`src/rtl/dp_fifos_rst_seq_pkg.sv`:
```
// Shared types and defaults for the FIFO reset sequencer.
package dp_fifos_rst_seq_pkg;

   typedef enum logic [1:0] {
      ST_IDLE      = 2'd0,
      ST_ASSERT    = 2'd1,
      ST_WAIT_DONE = 2'd2,
      ST_COMPLETE  = 2'd3
   } seq_state_e;

   localparam int DefNumFifos      = 4;
   localparam int DefRstHoldCycles = 4;
   localparam int DefTimeoutCycles = 256;

   function automatic int cnt_width(input int timeout_cycles);
      return $clog2(timeout_cycles + 1);
   endfunction

endpackage

```
`src/rtl/dp_fifos_rst_rr_arbiter.sv`:
```
// Round-robin pick over a request vector, starting at i_ptr.
// Latency: combinational. Backpressure: none, caller decides when to take the grant.
// Flow control: i_req is sampled every cycle; o_gnt_vld is low when no request is set.
module dp_fifos_rst_rr_arbiter #(
   parameter int NumFifos = 4,
   parameter int IdxW     = $clog2(NumFifos)
) (
   input  logic [NumFifos-1:0] i_req,
   input  logic [IdxW-1:0]     i_ptr,
   output logic [IdxW-1:0]     o_gnt_idx,
   output logic                o_gnt_vld
);

   logic [IdxW-1:0] w_idx;

   // Walk offsets from farthest to nearest so the nearest hit to i_ptr wins.
   always_comb begin
      w_idx     = '0;
      o_gnt_idx = '0;
      o_gnt_vld = 1'b0;
      for (int off = NumFifos - 1; off >= 0; off--) begin
         w_idx = IdxW'((int'(i_ptr) + off) % NumFifos);
         if (i_req[w_idx]) begin
            o_gnt_vld = 1'b1;
            o_gnt_idx = w_idx;
         end
      end
   end

endmodule

```
`src/rtl/dp_fifos_rst_sequencer.sv`:
```
// Round-robin reset scheduler for the FIFO reset controllers; optional SEE re-reset via DP_FIFOS_RST_SEQ_SEE_RECOVERY_EN.
// Latency: reset request one cycle after pending is set, held RstHoldCycles, then done wait bounded by TimeoutCycles.
// Backpressure: requests arriving while busy stay pending and are granted in later rounds.
module dp_fifos_rst_sequencer
   import dp_fifos_rst_seq_pkg::*;
#(
   parameter int NumFifos      = DefNumFifos,
   parameter int RstHoldCycles = DefRstHoldCycles,
   parameter int TimeoutCycles = DefTimeoutCycles,
   parameter int CntWidth      = cnt_width(TimeoutCycles)
) (
   input  logic                clk_i,
   input  logic                arst_n_i,
   input  logic [NumFifos-1:0] req_i,
   input  logic                req_all_i,
   input  logic [NumFifos-1:0] fifo_rst_done_i,
   input  logic [NumFifos-1:0] fifo_seeerr_i,
   output logic [NumFifos-1:0] fifo_rst_req_o,
   output logic [NumFifos-1:0] ack_o,
   output logic [NumFifos-1:0] timeout_o,
   input  logic                timeout_clr_i,
   output logic [NumFifos-1:0] pending_o,
   output logic                busy_o
);

   localparam int IdxW = $clog2(NumFifos);
   localparam logic [NumFifos-1:0] OneLsb = {{(NumFifos-1){1'b0}}, 1'b1};

   seq_state_e          r_state, w_state_nxt;
   logic [CntWidth-1:0] r_cnt, w_cnt_nxt;
   logic [IdxW-1:0]     r_sel, w_sel_nxt;
   logic [IdxW-1:0]     r_ptr, w_ptr_nxt;
   logic [NumFifos-1:0] r_pending;
   logic [NumFifos-1:0] r_timeout;
   logic [NumFifos-1:0] r_req_q;
   logic                r_req_all_q;

   logic [NumFifos-1:0] w_rise;
   logic [NumFifos-1:0] w_see_rise;
   logic [NumFifos-1:0] w_clr;
   logic [NumFifos-1:0] w_to_set;
   logic [NumFifos-1:0] w_rst_req;
   logic [NumFifos-1:0] w_ack;
   logic [NumFifos-1:0] w_sel_oh;
   logic [NumFifos-1:0] w_gnt_oh;
   logic [IdxW-1:0]     w_arb_idx;
   logic                w_arb_vld;

`ifdef DP_FIFOS_RST_SEQ_SEE_RECOVERY_EN
   logic [NumFifos-1:0] r_seeerr_q;

   always_ff @(posedge clk_i or negedge arst_n_i) begin
      if (!arst_n_i) begin
         r_seeerr_q <= '0;
      end else begin
         r_seeerr_q <= fifo_seeerr_i;
      end
   end

   assign w_see_rise = fifo_seeerr_i & ~r_seeerr_q;
`else
   logic w_seeerr_unused;
   assign w_seeerr_unused = ^fifo_seeerr_i;
   assign w_see_rise      = '0;
`endif

   assign w_rise = (req_i & ~r_req_q)
                 | {NumFifos{req_all_i & ~r_req_all_q}}
                 | w_see_rise;

   assign w_sel_oh = OneLsb << r_sel;
   assign w_gnt_oh = OneLsb << w_arb_idx;

   dp_fifos_rst_rr_arbiter #(
      .NumFifos (NumFifos),
      .IdxW     (IdxW)
   ) u_arb (
      .i_req     (r_pending),
      .i_ptr     (r_ptr),
      .o_gnt_idx (w_arb_idx),
      .o_gnt_vld (w_arb_vld)
   );

   always_comb begin
      w_state_nxt = r_state;
      w_cnt_nxt   = r_cnt;
      w_sel_nxt   = r_sel;
      w_ptr_nxt   = r_ptr;
      w_clr       = '0;
      w_to_set    = '0;
      w_rst_req   = '0;
      w_ack       = '0;
      case (r_state)
         ST_IDLE: begin
            if (w_arb_vld) begin
               w_sel_nxt   = w_arb_idx;
               w_clr       = w_gnt_oh;
               w_cnt_nxt   = '0;
               w_ptr_nxt   = (w_arb_idx == IdxW'(NumFifos - 1)) ? '0 : w_arb_idx + 1'b1;
               w_state_nxt = ST_ASSERT;
            end
         end
         ST_ASSERT: begin
            w_rst_req = w_sel_oh;
            if (r_cnt == CntWidth'(RstHoldCycles - 1)) begin
               w_cnt_nxt   = '0;
               w_state_nxt = ST_WAIT_DONE;
            end else begin
               w_cnt_nxt = r_cnt + 1'b1;
            end
         end
         ST_WAIT_DONE: begin
            w_cnt_nxt = r_cnt + 1'b1;
            // Done is checked first so a done on the terminal count still acks.
            if (fifo_rst_done_i[r_sel]) begin
               w_state_nxt = ST_COMPLETE;
            end else if (r_cnt == CntWidth'(TimeoutCycles - 1)) begin
               w_to_set    = w_sel_oh;
               w_state_nxt = ST_IDLE;
            end
         end
         ST_COMPLETE: begin
            w_ack       = w_sel_oh;
            w_state_nxt = ST_IDLE;
         end
         default: begin
            w_cnt_nxt   = '0;
            w_state_nxt = ST_IDLE;
         end
      endcase
   end

   always_ff @(posedge clk_i or negedge arst_n_i) begin
      if (!arst_n_i) begin
         r_state     <= ST_IDLE;
         r_cnt       <= '0;
         r_sel       <= '0;
         r_ptr       <= '0;
         r_pending   <= '0;
         r_timeout   <= '0;
         r_req_q     <= '0;
         r_req_all_q <= 1'b0;
      end else begin
         r_state     <= w_state_nxt;
         r_cnt       <= w_cnt_nxt;
         r_sel       <= w_sel_nxt;
         r_ptr       <= w_ptr_nxt;
         // A fresh request for the FIFO being granted re-arms its pending bit.
         r_pending   <= (r_pending & ~w_clr) | w_rise;
         r_timeout   <= (timeout_clr_i ? '0 : r_timeout) | w_to_set;
         r_req_q     <= req_i;
         r_req_all_q <= req_all_i;
      end
   end

   assign fifo_rst_req_o = w_rst_req;
   assign ack_o          = w_ack;
   assign timeout_o      = r_timeout;
   assign pending_o      = r_pending;
   assign busy_o         = (r_state != ST_IDLE);

endmodule
```
`config.mk`:
```
export PLATFORM = ihp-sg13g2
export DESIGN_NAME = dp_fifos_rst_sequencer
export DESIGN_NICKNAME = d
export VERILOG_FILES = /design/src/rtl/dp_fifos_rst_seq_pkg.sv /design/src/rtl/dp_fifos_rst_rr_arbiter.sv /design/src/rtl/dp_fifos_rst_sequencer.sv
export SDC_FILE = /design/constraint.sdc
export NUM_CORES = 1
export LEC_CHECK = 0
export ABC_AREA = 1
export BUFFER_PORTS_ARGS = -buffer_cell sg13g2_buf_2
export CAP_MARGIN = 5
export CORE_MARGIN = 18
export CORE_UTILIZATION = 51
export CTS_BUF_LIST = sg13g2_buf_8
export CTS_CLUSTER_DIAMETER = 200
export CTS_CLUSTER_SIZE = 5
export DETAILED_ROUTE_END_ITERATION = 8
export GPL_TIMING_DRIVEN = 0
export PLACE_DENSITY = 0.84
export SLEW_MARGIN = 30
export SYNTH_ARGS = -nofsm -noshare
export SYNTH_HDL_FRONTEND = slang
export SYNTH_SLANG_ARGS = --single-unit
```
`constraint.sdc`:
```
create_clock -name clk_i -period 1.1 [get_ports clk_i]
set_input_delay 0 -clock clk_i [delete_from_list [all_inputs] [get_ports clk_i]]
set_output_delay 0 -clock clk_i [all_outputs]
set_load 0.01 [all_outputs]
```
==> results of run 1 <==
## metal layers
metal | GRT usage, % | vias up
Metal5 | 0 | -
Metal4 | 0 | 0
Metal3 | 8.69 | 52
Metal2 | 17.9 | 664
Metal1 | - | 809
## layout by cell type, fill, tap and decap left out, types with 2 or more instances in the layout
cell type,instances
nand2_2,32
buf_2,30
nand2_1,27
buf_1,25
dfrbpq_1,25
inv_1,24
nor2_1,15
o21ai_1,14
nor2_2,14
a21oi_1,9
nand3_1,7
buf_8,7
a21oi_2,6
inv_2,5
dlygate4sd3_1,5
nor2b_1,4
nor3_2,3
dfrbpq_2,3
nor2b_2,2
nor4_1,2
a21o_1,2
nand2b_1,2
inv_4,2
a221oi_1,2
## worst max-delay path by stage
| stage | from | endpoint | slack, ns |
|---|---|---|---|
| 2_1_floorplan | r_ptr[0] | r_cnt[1] | 0.06 |
| 3_3_place_gp | r_ptr[0] | r_cnt[3] | -0.08 |
| 3_5_place_dp | r_ptr[0] | r_cnt[6] | -0.45 |
| 4_1_cts | r_ptr[0] | r_cnt[8] | -0.04 |
| 5_1_grt | r_ptr[0] | pending_o[3] | -0.19 |
| 6_report | r_ptr[0] | pending_o[2] | -0.08 |
## cell type report
type | count | area (um2)
timing repair buffer | 64 | 642
inverter | 32 | 207
multi-input combinational | 146 | 1430
fill | 236 | 1530
clock buffer | 5 | 118
sequential | 28 | 1380
## registers in the layout (all words and copies together) (netlist names)
register / cells
timeout_o: 4
r_ptr: 2
r_req_all_q: 1
pending_o: 4
r_req_q: 4
r_state: 2
r_cnt: 9
r_sel: 2
## power by group through the flow
stage	Combinational [uW]	Sequential, uW	Clock [uW]
floorplan	1170	1820	0
global placement	1510	1820	0
detailed placement	1550	1830	0
CTS	1830	1840	569
global route	2540	1880	601
finish	2290	1860	564
## cell families (layout without fill, tap and decap cells)
family,after synthesis,count (layout),share of synthesized area [%]
compound gates,33,33,11.2
buf+inv,34,101,7.70
flops,28,28,48.5
xor+xnor,2,2,1.03
simple gates,111,111,31.5
## timing repair
item | CTS | global route
pin swaps | 12 | 17
endpoints found under the setup margin | 23 | 23
hold endpoints to repair | 5 | 0
setup buffers | 15 | 12
hold buffers | 5 | 0
resized for setup | 37 | 36
## stage by stage
step                      cell area [um2]  instances
after floorplan                      2830        208
after global placement               3080        236
after detailed placement             3120        242
after CTS                            3550        263
after global routing                 3780        275
final                                3780        275
==> impl_metrics.tcl, run 1 <==
set metrics [dict create \
    status "complete, but fails checks" \
    violations "setup timing" \
    cp.arrival_ns 1.21 \
    start_kind "register" \
    ir_drop_mv 18.9 \
    r2r_slack_ns -0.08 \
    endpoint_kind "register" \
    worstHoldPathType "primary input to async pin" \
    synth_top_cell_area_share_pct 48.5 \
    clock.fmax_mhz 847 \
    clockBufferDepth 2 \
    setup_viol 20 \
    pre_cts_slack_ns -0.452 \
    vias_per_cell 5.55 \
    routed-wl-metal3_mm 2.11 \
    final_core_util_pct 71.2 \
    metal2_length_mm 3.69 \
    yosys_warnings 1 \
    clockPowerShare_pct 12.0 \
    crit_chain "buf_16 -> xnor2_1 -> buf_1 -> nand3_1 -> nand2_2 -> nand2_2 -> nand2b_2 -> buf_1 -> nand3_1 -> nand2_1 -> nand2_1" \
    required_ns 1.13 \
    dp_hpwl_mm 3.81 \
    highest_layer "Metal4" \
    r2r-start "r_ptr[0]" \
    worstMarginPinSlew_ns 0.277 \
    drive_gt1_share_pct 39.6 \
    hold_violations 0 \
    power_uw 4710 \
    cts_sinks 28 \
    synth_top_area_cell "dfrbpq_1" \
    slew_headroom_pct 88.9 \
    path_buf_inv 3 \
    antenna_found_initial 0 \
    numCtsBuffers 5 \
    path_max_fanout 8 \
    grt_pass1_wl_mm 8.59 \
    n_tap_cell 0 \
    p_sw_share_pct 36.7 \
    num_vias 1525 \
    area.growth.synth_to_final_pct 33.6 \
    drt_first_pass_iters 4 \
    synth.most_common_cell "nand2_1" \
    io_pins 33 \
    grt_pass1_vias 1458 \
    initial_core_util_pct 53.2 \
    critPathSlowestCell "dfrbpq_2" \
    wirelength_mm 6.04 \
    syn_area_per_cell_um2 13.6 \
    ys.flop_type "dfrbpq_1" \
    p_sw_uw 1730 \
    p_per_area_nw_per_um2 1250 \
    pwr-share-seq_pct 39.4 \
    max_cap_violations 0 \
    critPathMaxStageDelay_ns 0.20 \
    synth.yosys.seq_area_share_pct 48.5 \
    worstSetupPathType "register to register" \
    wl_metal4_um 245 \
    ys_ff_latch 28 \
    die-area_um2 12200 \
    routedWlPerCell_um 22.0 \
    r2r_cells 11 \
    synthCells 208 \
    p_int_uw 2980 \
    totalNegativeSetupSlack_ns -0.689 \
    track_usage_pct 6.33 \
    cp_top_family "simple AND/OR/NAND/NOR gates" \
    grt_max_degree 9 \
    coreArea_um2 5310 \
    synth_cell_types 22 \
    rsz0062_at_grt "true" \
    skew_ns 0.00266 \
    clkLatencyLatePin_ns 0.14 \
    maxSlewViolCount 0 \
    fin_crit_sh_pct 107 \
    tritoncts "done" \
    root_buffer "buf_8" \
    synth.net_count 224 \
    die_y_um 110 \
    drt_first_iter_violations 153 \
    drv_fanout 0 \
    placementRows 19 \
    ys_top_cells_by_area "dfrbpq_1 (49%), nand2_1 (14%), nor2_1 (6.4%)" \
    diodes 0 \
    fin_nets 293 \
    die-width_um 110 \
    cp.depth 11 \
    clk_pin_slew_worst_paths_ns 0.03 \
    place.gp.congestion 0.453 \
    finalWorstSetupSlack_ns -0.0802 \
    post-route-drc-count 0 \
    cts_max_level 2 \
    r2r-end "pending_o[2]" \
    grt_overflow_total 0 \
    whs_ns 0.0529 \
    synth.top_cells.by_count "nand2_1 (54), inv_1 (31), dfrbpq_1 (28), nor2_1 (25), a21oi_1 (15)" \
    port_buffers 28 \
    period_needed_ns 1.18 \
    pwr-share-comb_pct 48.6 \
    detail-route-antenna-nets 0 \
    leakage_uw 0.126 \
    syn_area_um2 2830 \
]
Note: power is estimated with default switching activity, not from simulation.
==> inputs of run 2 (changes only) <==
GPL_ROUTABILITY_DRIVEN = 0   (was unset)
HOLD_SLACK_MARGIN = 0.15   (was unset)
==> impl_metrics.tcl, run 2 (synthesis results as in run 1) <==
set metrics [dict create \
    numCtsBuffers 5 \
    grt_max_degree 9 \
    wirelength_mm 6.04 \
    pwr-share-comb_pct 48.7 \
    start_kind "register" \
    wl_metal4_um 300 \
    cp.arrival_ns 1.21 \
    fin_crit_sh_pct 107 \
    fillers 233 \
    ir_drop_mv 18.8 \
    top_register "r_cnt" \
    root_buffer "buf_8" \
    status "complete, but fails checks" \
    max_cap_violations 0 \
    die-area_um2 12200 \
    placementRows 19 \
    initial_core_util_pct 53.2 \
    clockPowerShare_pct 12.0 \
    skew_ns 0.00271 \
    die-width_um 110 \
    p_sw_uw 1730 \
    drt_first_iter_violations 164 \
    rsz0062_at_grt "true" \
    whs_ns 0.286 \
    worstMarginPinSlew_ns 0.277 \
    grt_overflow_total 0 \
    antenna_found_initial 0 \
    r2r_slack_ns -0.08 \
    cts_max_level 2 \
    grt_pass1_wl_mm 8.61 \
    cts_sinks 28 \
    dp_hpwl_mm 3.81 \
    drt_first_pass_iters 4 \
    required_ns 1.13 \
    path_max_fanout 8 \
    final_core_util_pct 71.8 \
    metal2_length_mm 3.61 \
    grt_pass1_vias 1469 \
    routedWlPerCell_um 21.8 \
    post-route-drc-count 0 \
    maxSlewViolCount 0 \
    worstHoldPathType "register to register" \
    worstSetupPathType "register to register" \
    detail-route-antenna-nets 0 \
    routed-wl-metal3_mm 2.12 \
    num_vias 1545 \
    period_needed_ns 1.18 \
    largest_register_ffs 9 \
    coreArea_um2 5310 \
    violations "setup timing" \
    layout_common_cells "nand2_2 (32), buf_2 (30), nand2_1 (27), buf_1 (25), dfrbpq_1 (25)" \
    fin_nets 295 \
    vias_per_cell 5.58 \
    layout_commonest_cell "nand2_2" \
    endpoint_kind "register" \
    finalWorstSetupSlack_ns -0.0802 \
    leakage_uw 0.125 \
    io_pins 33 \
    drive_gt1_share_pct 39.4 \
    clock.fmax_mhz 847 \
    hold_violations 0 \
    p_sw_share_pct 36.7 \
    power_uw 4710 \
    slew_headroom_pct 89.0 \
    clk_pin_slew_worst_paths_ns 0.03 \
    n_tap_cell 0 \
    drv_fanout 0 \
    p_int_uw 2990 \
    clkLatencyLatePin_ns 0.14 \
    diodes 0 \
    tritoncts "done" \
    setup_viol 21 \
    area.growth.synth_to_final_pct 34.8 \
    pwr-share-seq_pct 39.4 \
    port_buffers 28 \
    p_per_area_nw_per_um2 1240 \
    clockBufferDepth 2 \
    final_cells 277 \
    die_y_um 110 \
    dp_cells 242 \
    track_usage_pct 6.34 \
]
run 2: final cells by class:
| type | instances | area [um2] | share of cell area [%] |
|---|---|---|---|
| flip-flops and latches | 28 | 1380 | 36.1 |
| multi-input cells | 146 | 1430 | 37.6 |
| clock buffers | 5 | 118 | 3.10 |
| repair buffers | 66 | 675 | 17.7 |
| inverters | 32 | 207 | 5.43 |
run 2: through the flow:
| stage | worst slack [ns] | area, um2 | setup TNS, ns |
|---|---|---|---|
| 2_1_floorplan | 0.0604 | 2830 | 0 |
| 3_3_place_gp | -0.0753 | 3080 | -0.796 |
| 3_5_place_dp | -0.452 | 3120 | -6.35 |
| 4_1_cts | -0.0404 | 3580 | -0.258 |
| 5_1_grt | -0.195 | 3810 | -2.90 |
| 6_report | -0.0802 | 3810 | -0.655 |
run 2: power groups by stage:
stage | logic (uW) | clock network, uW | registers (uW)
after floorplan | 1170 | 0 | 1820
after global placement | 1510 | 0 | 1820
after detailed placement | 1550 | 0 | 1830
after CTS | 1830 | 569 | 1840
after global routing | 2540 | 601 | 1880
final | 2300 | 564 | 1860
run 2: worst paths after layout:
kind	to	start	cells past startpoint
worst min-delay path	timeout_o[2]	timeout_o[2]	2
worst max-delay path	pending_o[2]	r_ptr[0]	11
worst min register to register	timeout_o[2]	timeout_o[2]	2
min in group asynchronous	timeout_o[2]	arst_n_i	2
worst max register to register	pending_o[2]	r_ptr[0]	11
max in group asynchronous	timeout_o[0]	arst_n_i	4
run 2: layer usage:
layer	GRT usage, %	part of all wire (%)
Metal3	8.72	35
Metal4	0	5.0
Metal2	17.9	60
Metal5	0	0.15
run 2: critical path: stages, from the launching register on:
cell and delay, ns:
dfrbpq_2 0.20, buf_16 0.09, xnor2_1 0.11, buf_1 0.10, nand3_1 0.12, nand2_2 0.08
nand2_2 0.07, nand2b_2 0.06, buf_1 0.07, nand3_1 0.06, nand2_1 0.06, nand2_1 0.04
run 2: what timing repair did:
item	CTS	global route
hold buffers	7	0
endpoints found under the hold margin	14	0
endpoints found under the setup margin	23	23
gates resized for setup	37	36
pin swaps	12	17
setup buffers	15	12
==> inputs of run 3 (changes only) <==
REMOVE_ABC_BUFFERS = 1   (was unset)
==> impl_metrics.tcl, run 3 (synthesis results as in run 1) <==
set metrics [dict create \
    status "complete, but fails checks" \
    post-route-drc-count 0 \
    max_cap_violations 0 \
    grt_pass1_vias 1412 \
    cp.arrival_ns 1.15 \
    dp_hpwl_mm 3.84 \
    antenna_found_initial 0 \
    clock.fmax_mhz 862 \
    die-width_um 110 \
    final_cells 277 \
    power_uw 4580 \
    diodes 0 \
    slew_headroom_pct 91.0 \
    endpoint_kind "register" \
    required_ns 1.09 \
    finalWorstSetupSlack_ns -0.0597 \
    grt_pass1_wl_mm 8.63 \
    io_pins 33 \
    coreArea_um2 5310 \
    start_kind "register" \
    initial_core_util_pct 53.2 \
    ir_drop_mv 7.13 \
    dp_cells 241 \
    r2r_slack_ns -0.06 \
    placementRows 19 \
    port_buffers 28 \
    cp-startpoint "r_ptr[0]" \
    layout_commonest_cell "nand2_1" \
    setup_viol 14 \
    wirelength_mm 5.86 \
    r2r-end "r_cnt[6]" \
    numCtsBuffers 5 \
    largest_register_ffs 9 \
    layout_common_cells "nand2_1 (31), buf_2 (30), nand2_2 (28), buf_1 (27), inv_1 (26)" \
    grt_overflow_total 0 \
    worstSetupPathType "register to register" \
    routedWlPerCell_um 21.1 \
    clk_pin_slew_worst_paths_ns 0.03 \
    root_buffer "buf_8" \
    leakage_uw 0.129 \
    top_register "r_cnt" \
    drt_first_iter_violations 86 \
    fin_nets 295 \
    fin_crit_sh_pct 105 \
    path_max_fanout 8 \
    drive_gt1_share_pct 37.5 \
    grt_max_degree 9 \
    drv_fanout 0 \
    detail-route-antenna-nets 0 \
    rsz0062_at_grt "true" \
    die-area_um2 12200 \
    cts_max_level 2 \
    violations "setup timing" \
    tritoncts "done" \
    period_needed_ns 1.16 \
    drt_first_pass_iters 4 \
    whs_ns 0.191 \
    r2r_cells 12 \
    die_y_um 110 \
    worstMarginPinSlew_ns 0.225 \
    final_core_util_pct 70.7 \
    vias_per_cell 5.69 \
    worstHoldPathType "primary input to async pin" \
    n_tap_cell 0 \
    track_usage_pct 6.41 \
    clkLatencyLatePin_ns 0.15 \
    maxSlewViolCount 0 \
    skew_ns 0.00285 \
    num_vias 1577 \
    area.growth.synth_to_final_pct 32.8 \
    crit_path_end "r_cnt[6]" \
    cts_sinks 28 \
    clockBufferDepth 2 \
    p_per_area_nw_per_um2 1220 \
    hold_violations 0 \
    r2r-start "r_ptr[0]" \
]
==> run 3: worst min path at each step <==
stage / start / cells past startpoint / to
2_1_floorplan: req_all_i / 0 / r_req_all_q
3_3_place_gp: req_all_i / 1 / r_req_all_q
3_5_place_dp: req_all_i / 1 / r_req_all_q
4_1_cts: arst_n_i / 2 / r_req_q[3]
5_1_grt: arst_n_i / 2 / pending_o[1]
6_report: arst_n_i / 2 / pending_o[2]
==> run 3: worst max-delay path: stages, from the launching register on <==
cell,delay [ns]
dfrbpq_2,0.19
buf_8,0.09
inv_8,0.03
nand2_2,0.03
nand2_2,0.07
inv_2,0.04
nor2_2,0.04
nand2_2,0.04
nor2_2,0.04
nor2b_2,0.08
buf_8,0.10
nand2b_1,0.08
a221oi_1,0.17
==> run 3: timing repair <==
action,4_1_cts,5_1_grt
cloned,0,0
pin swaps,19,16
setup buffers,13,12
gates resized for setup,50,16
setup endpoints to repair,23,23
hold buffers,6,0
endpoints found under the hold margin,13,0
==> run 3: layout make-up <==
type,count,area (um2)
clock buffers,5,118
fillers,233,1550
inverters,32,203
multi-input cells,146,1420
flip-flops and latches,28,1380
repair buffers,66,628
==> run 3: metrics by stage <==
step	area, um2	setup TNS (ns)	setup WS, ns
5_1_grt	3750	-2.24	-0.147
6_report	3750	-0.229	-0.0597
4_1_cts	3600	-0.0336	-0.0152
2_1_floorplan	2790	-0.262	-0.0755
3_5_place_dp	3090	-4.32	-0.336
3_3_place_gp	3040	-3.35	-0.295
==> run 3: power by group <==
group / internal, uW / switching [uW] / total (uW)
Sequential: 1720 / 131 / 1850
Combinational: 843 / 1330 / 2170
Clock: 336 / 228 / 564
Total: 2900 / 1690 / 4580
==> run 3: layer usage <==
| layer | GRT usage, % | wire, um | vias up |
|---|---|---|---|
| Metal5 | 0 | 0 | - |
| Metal4 | 0.159 | 333 | 0 |
| Metal3 | 8.25 | 2070 | 69 |
| Metal2 | 18.7 | 3450 | 696 |
| Metal1 | - | - | 812 |
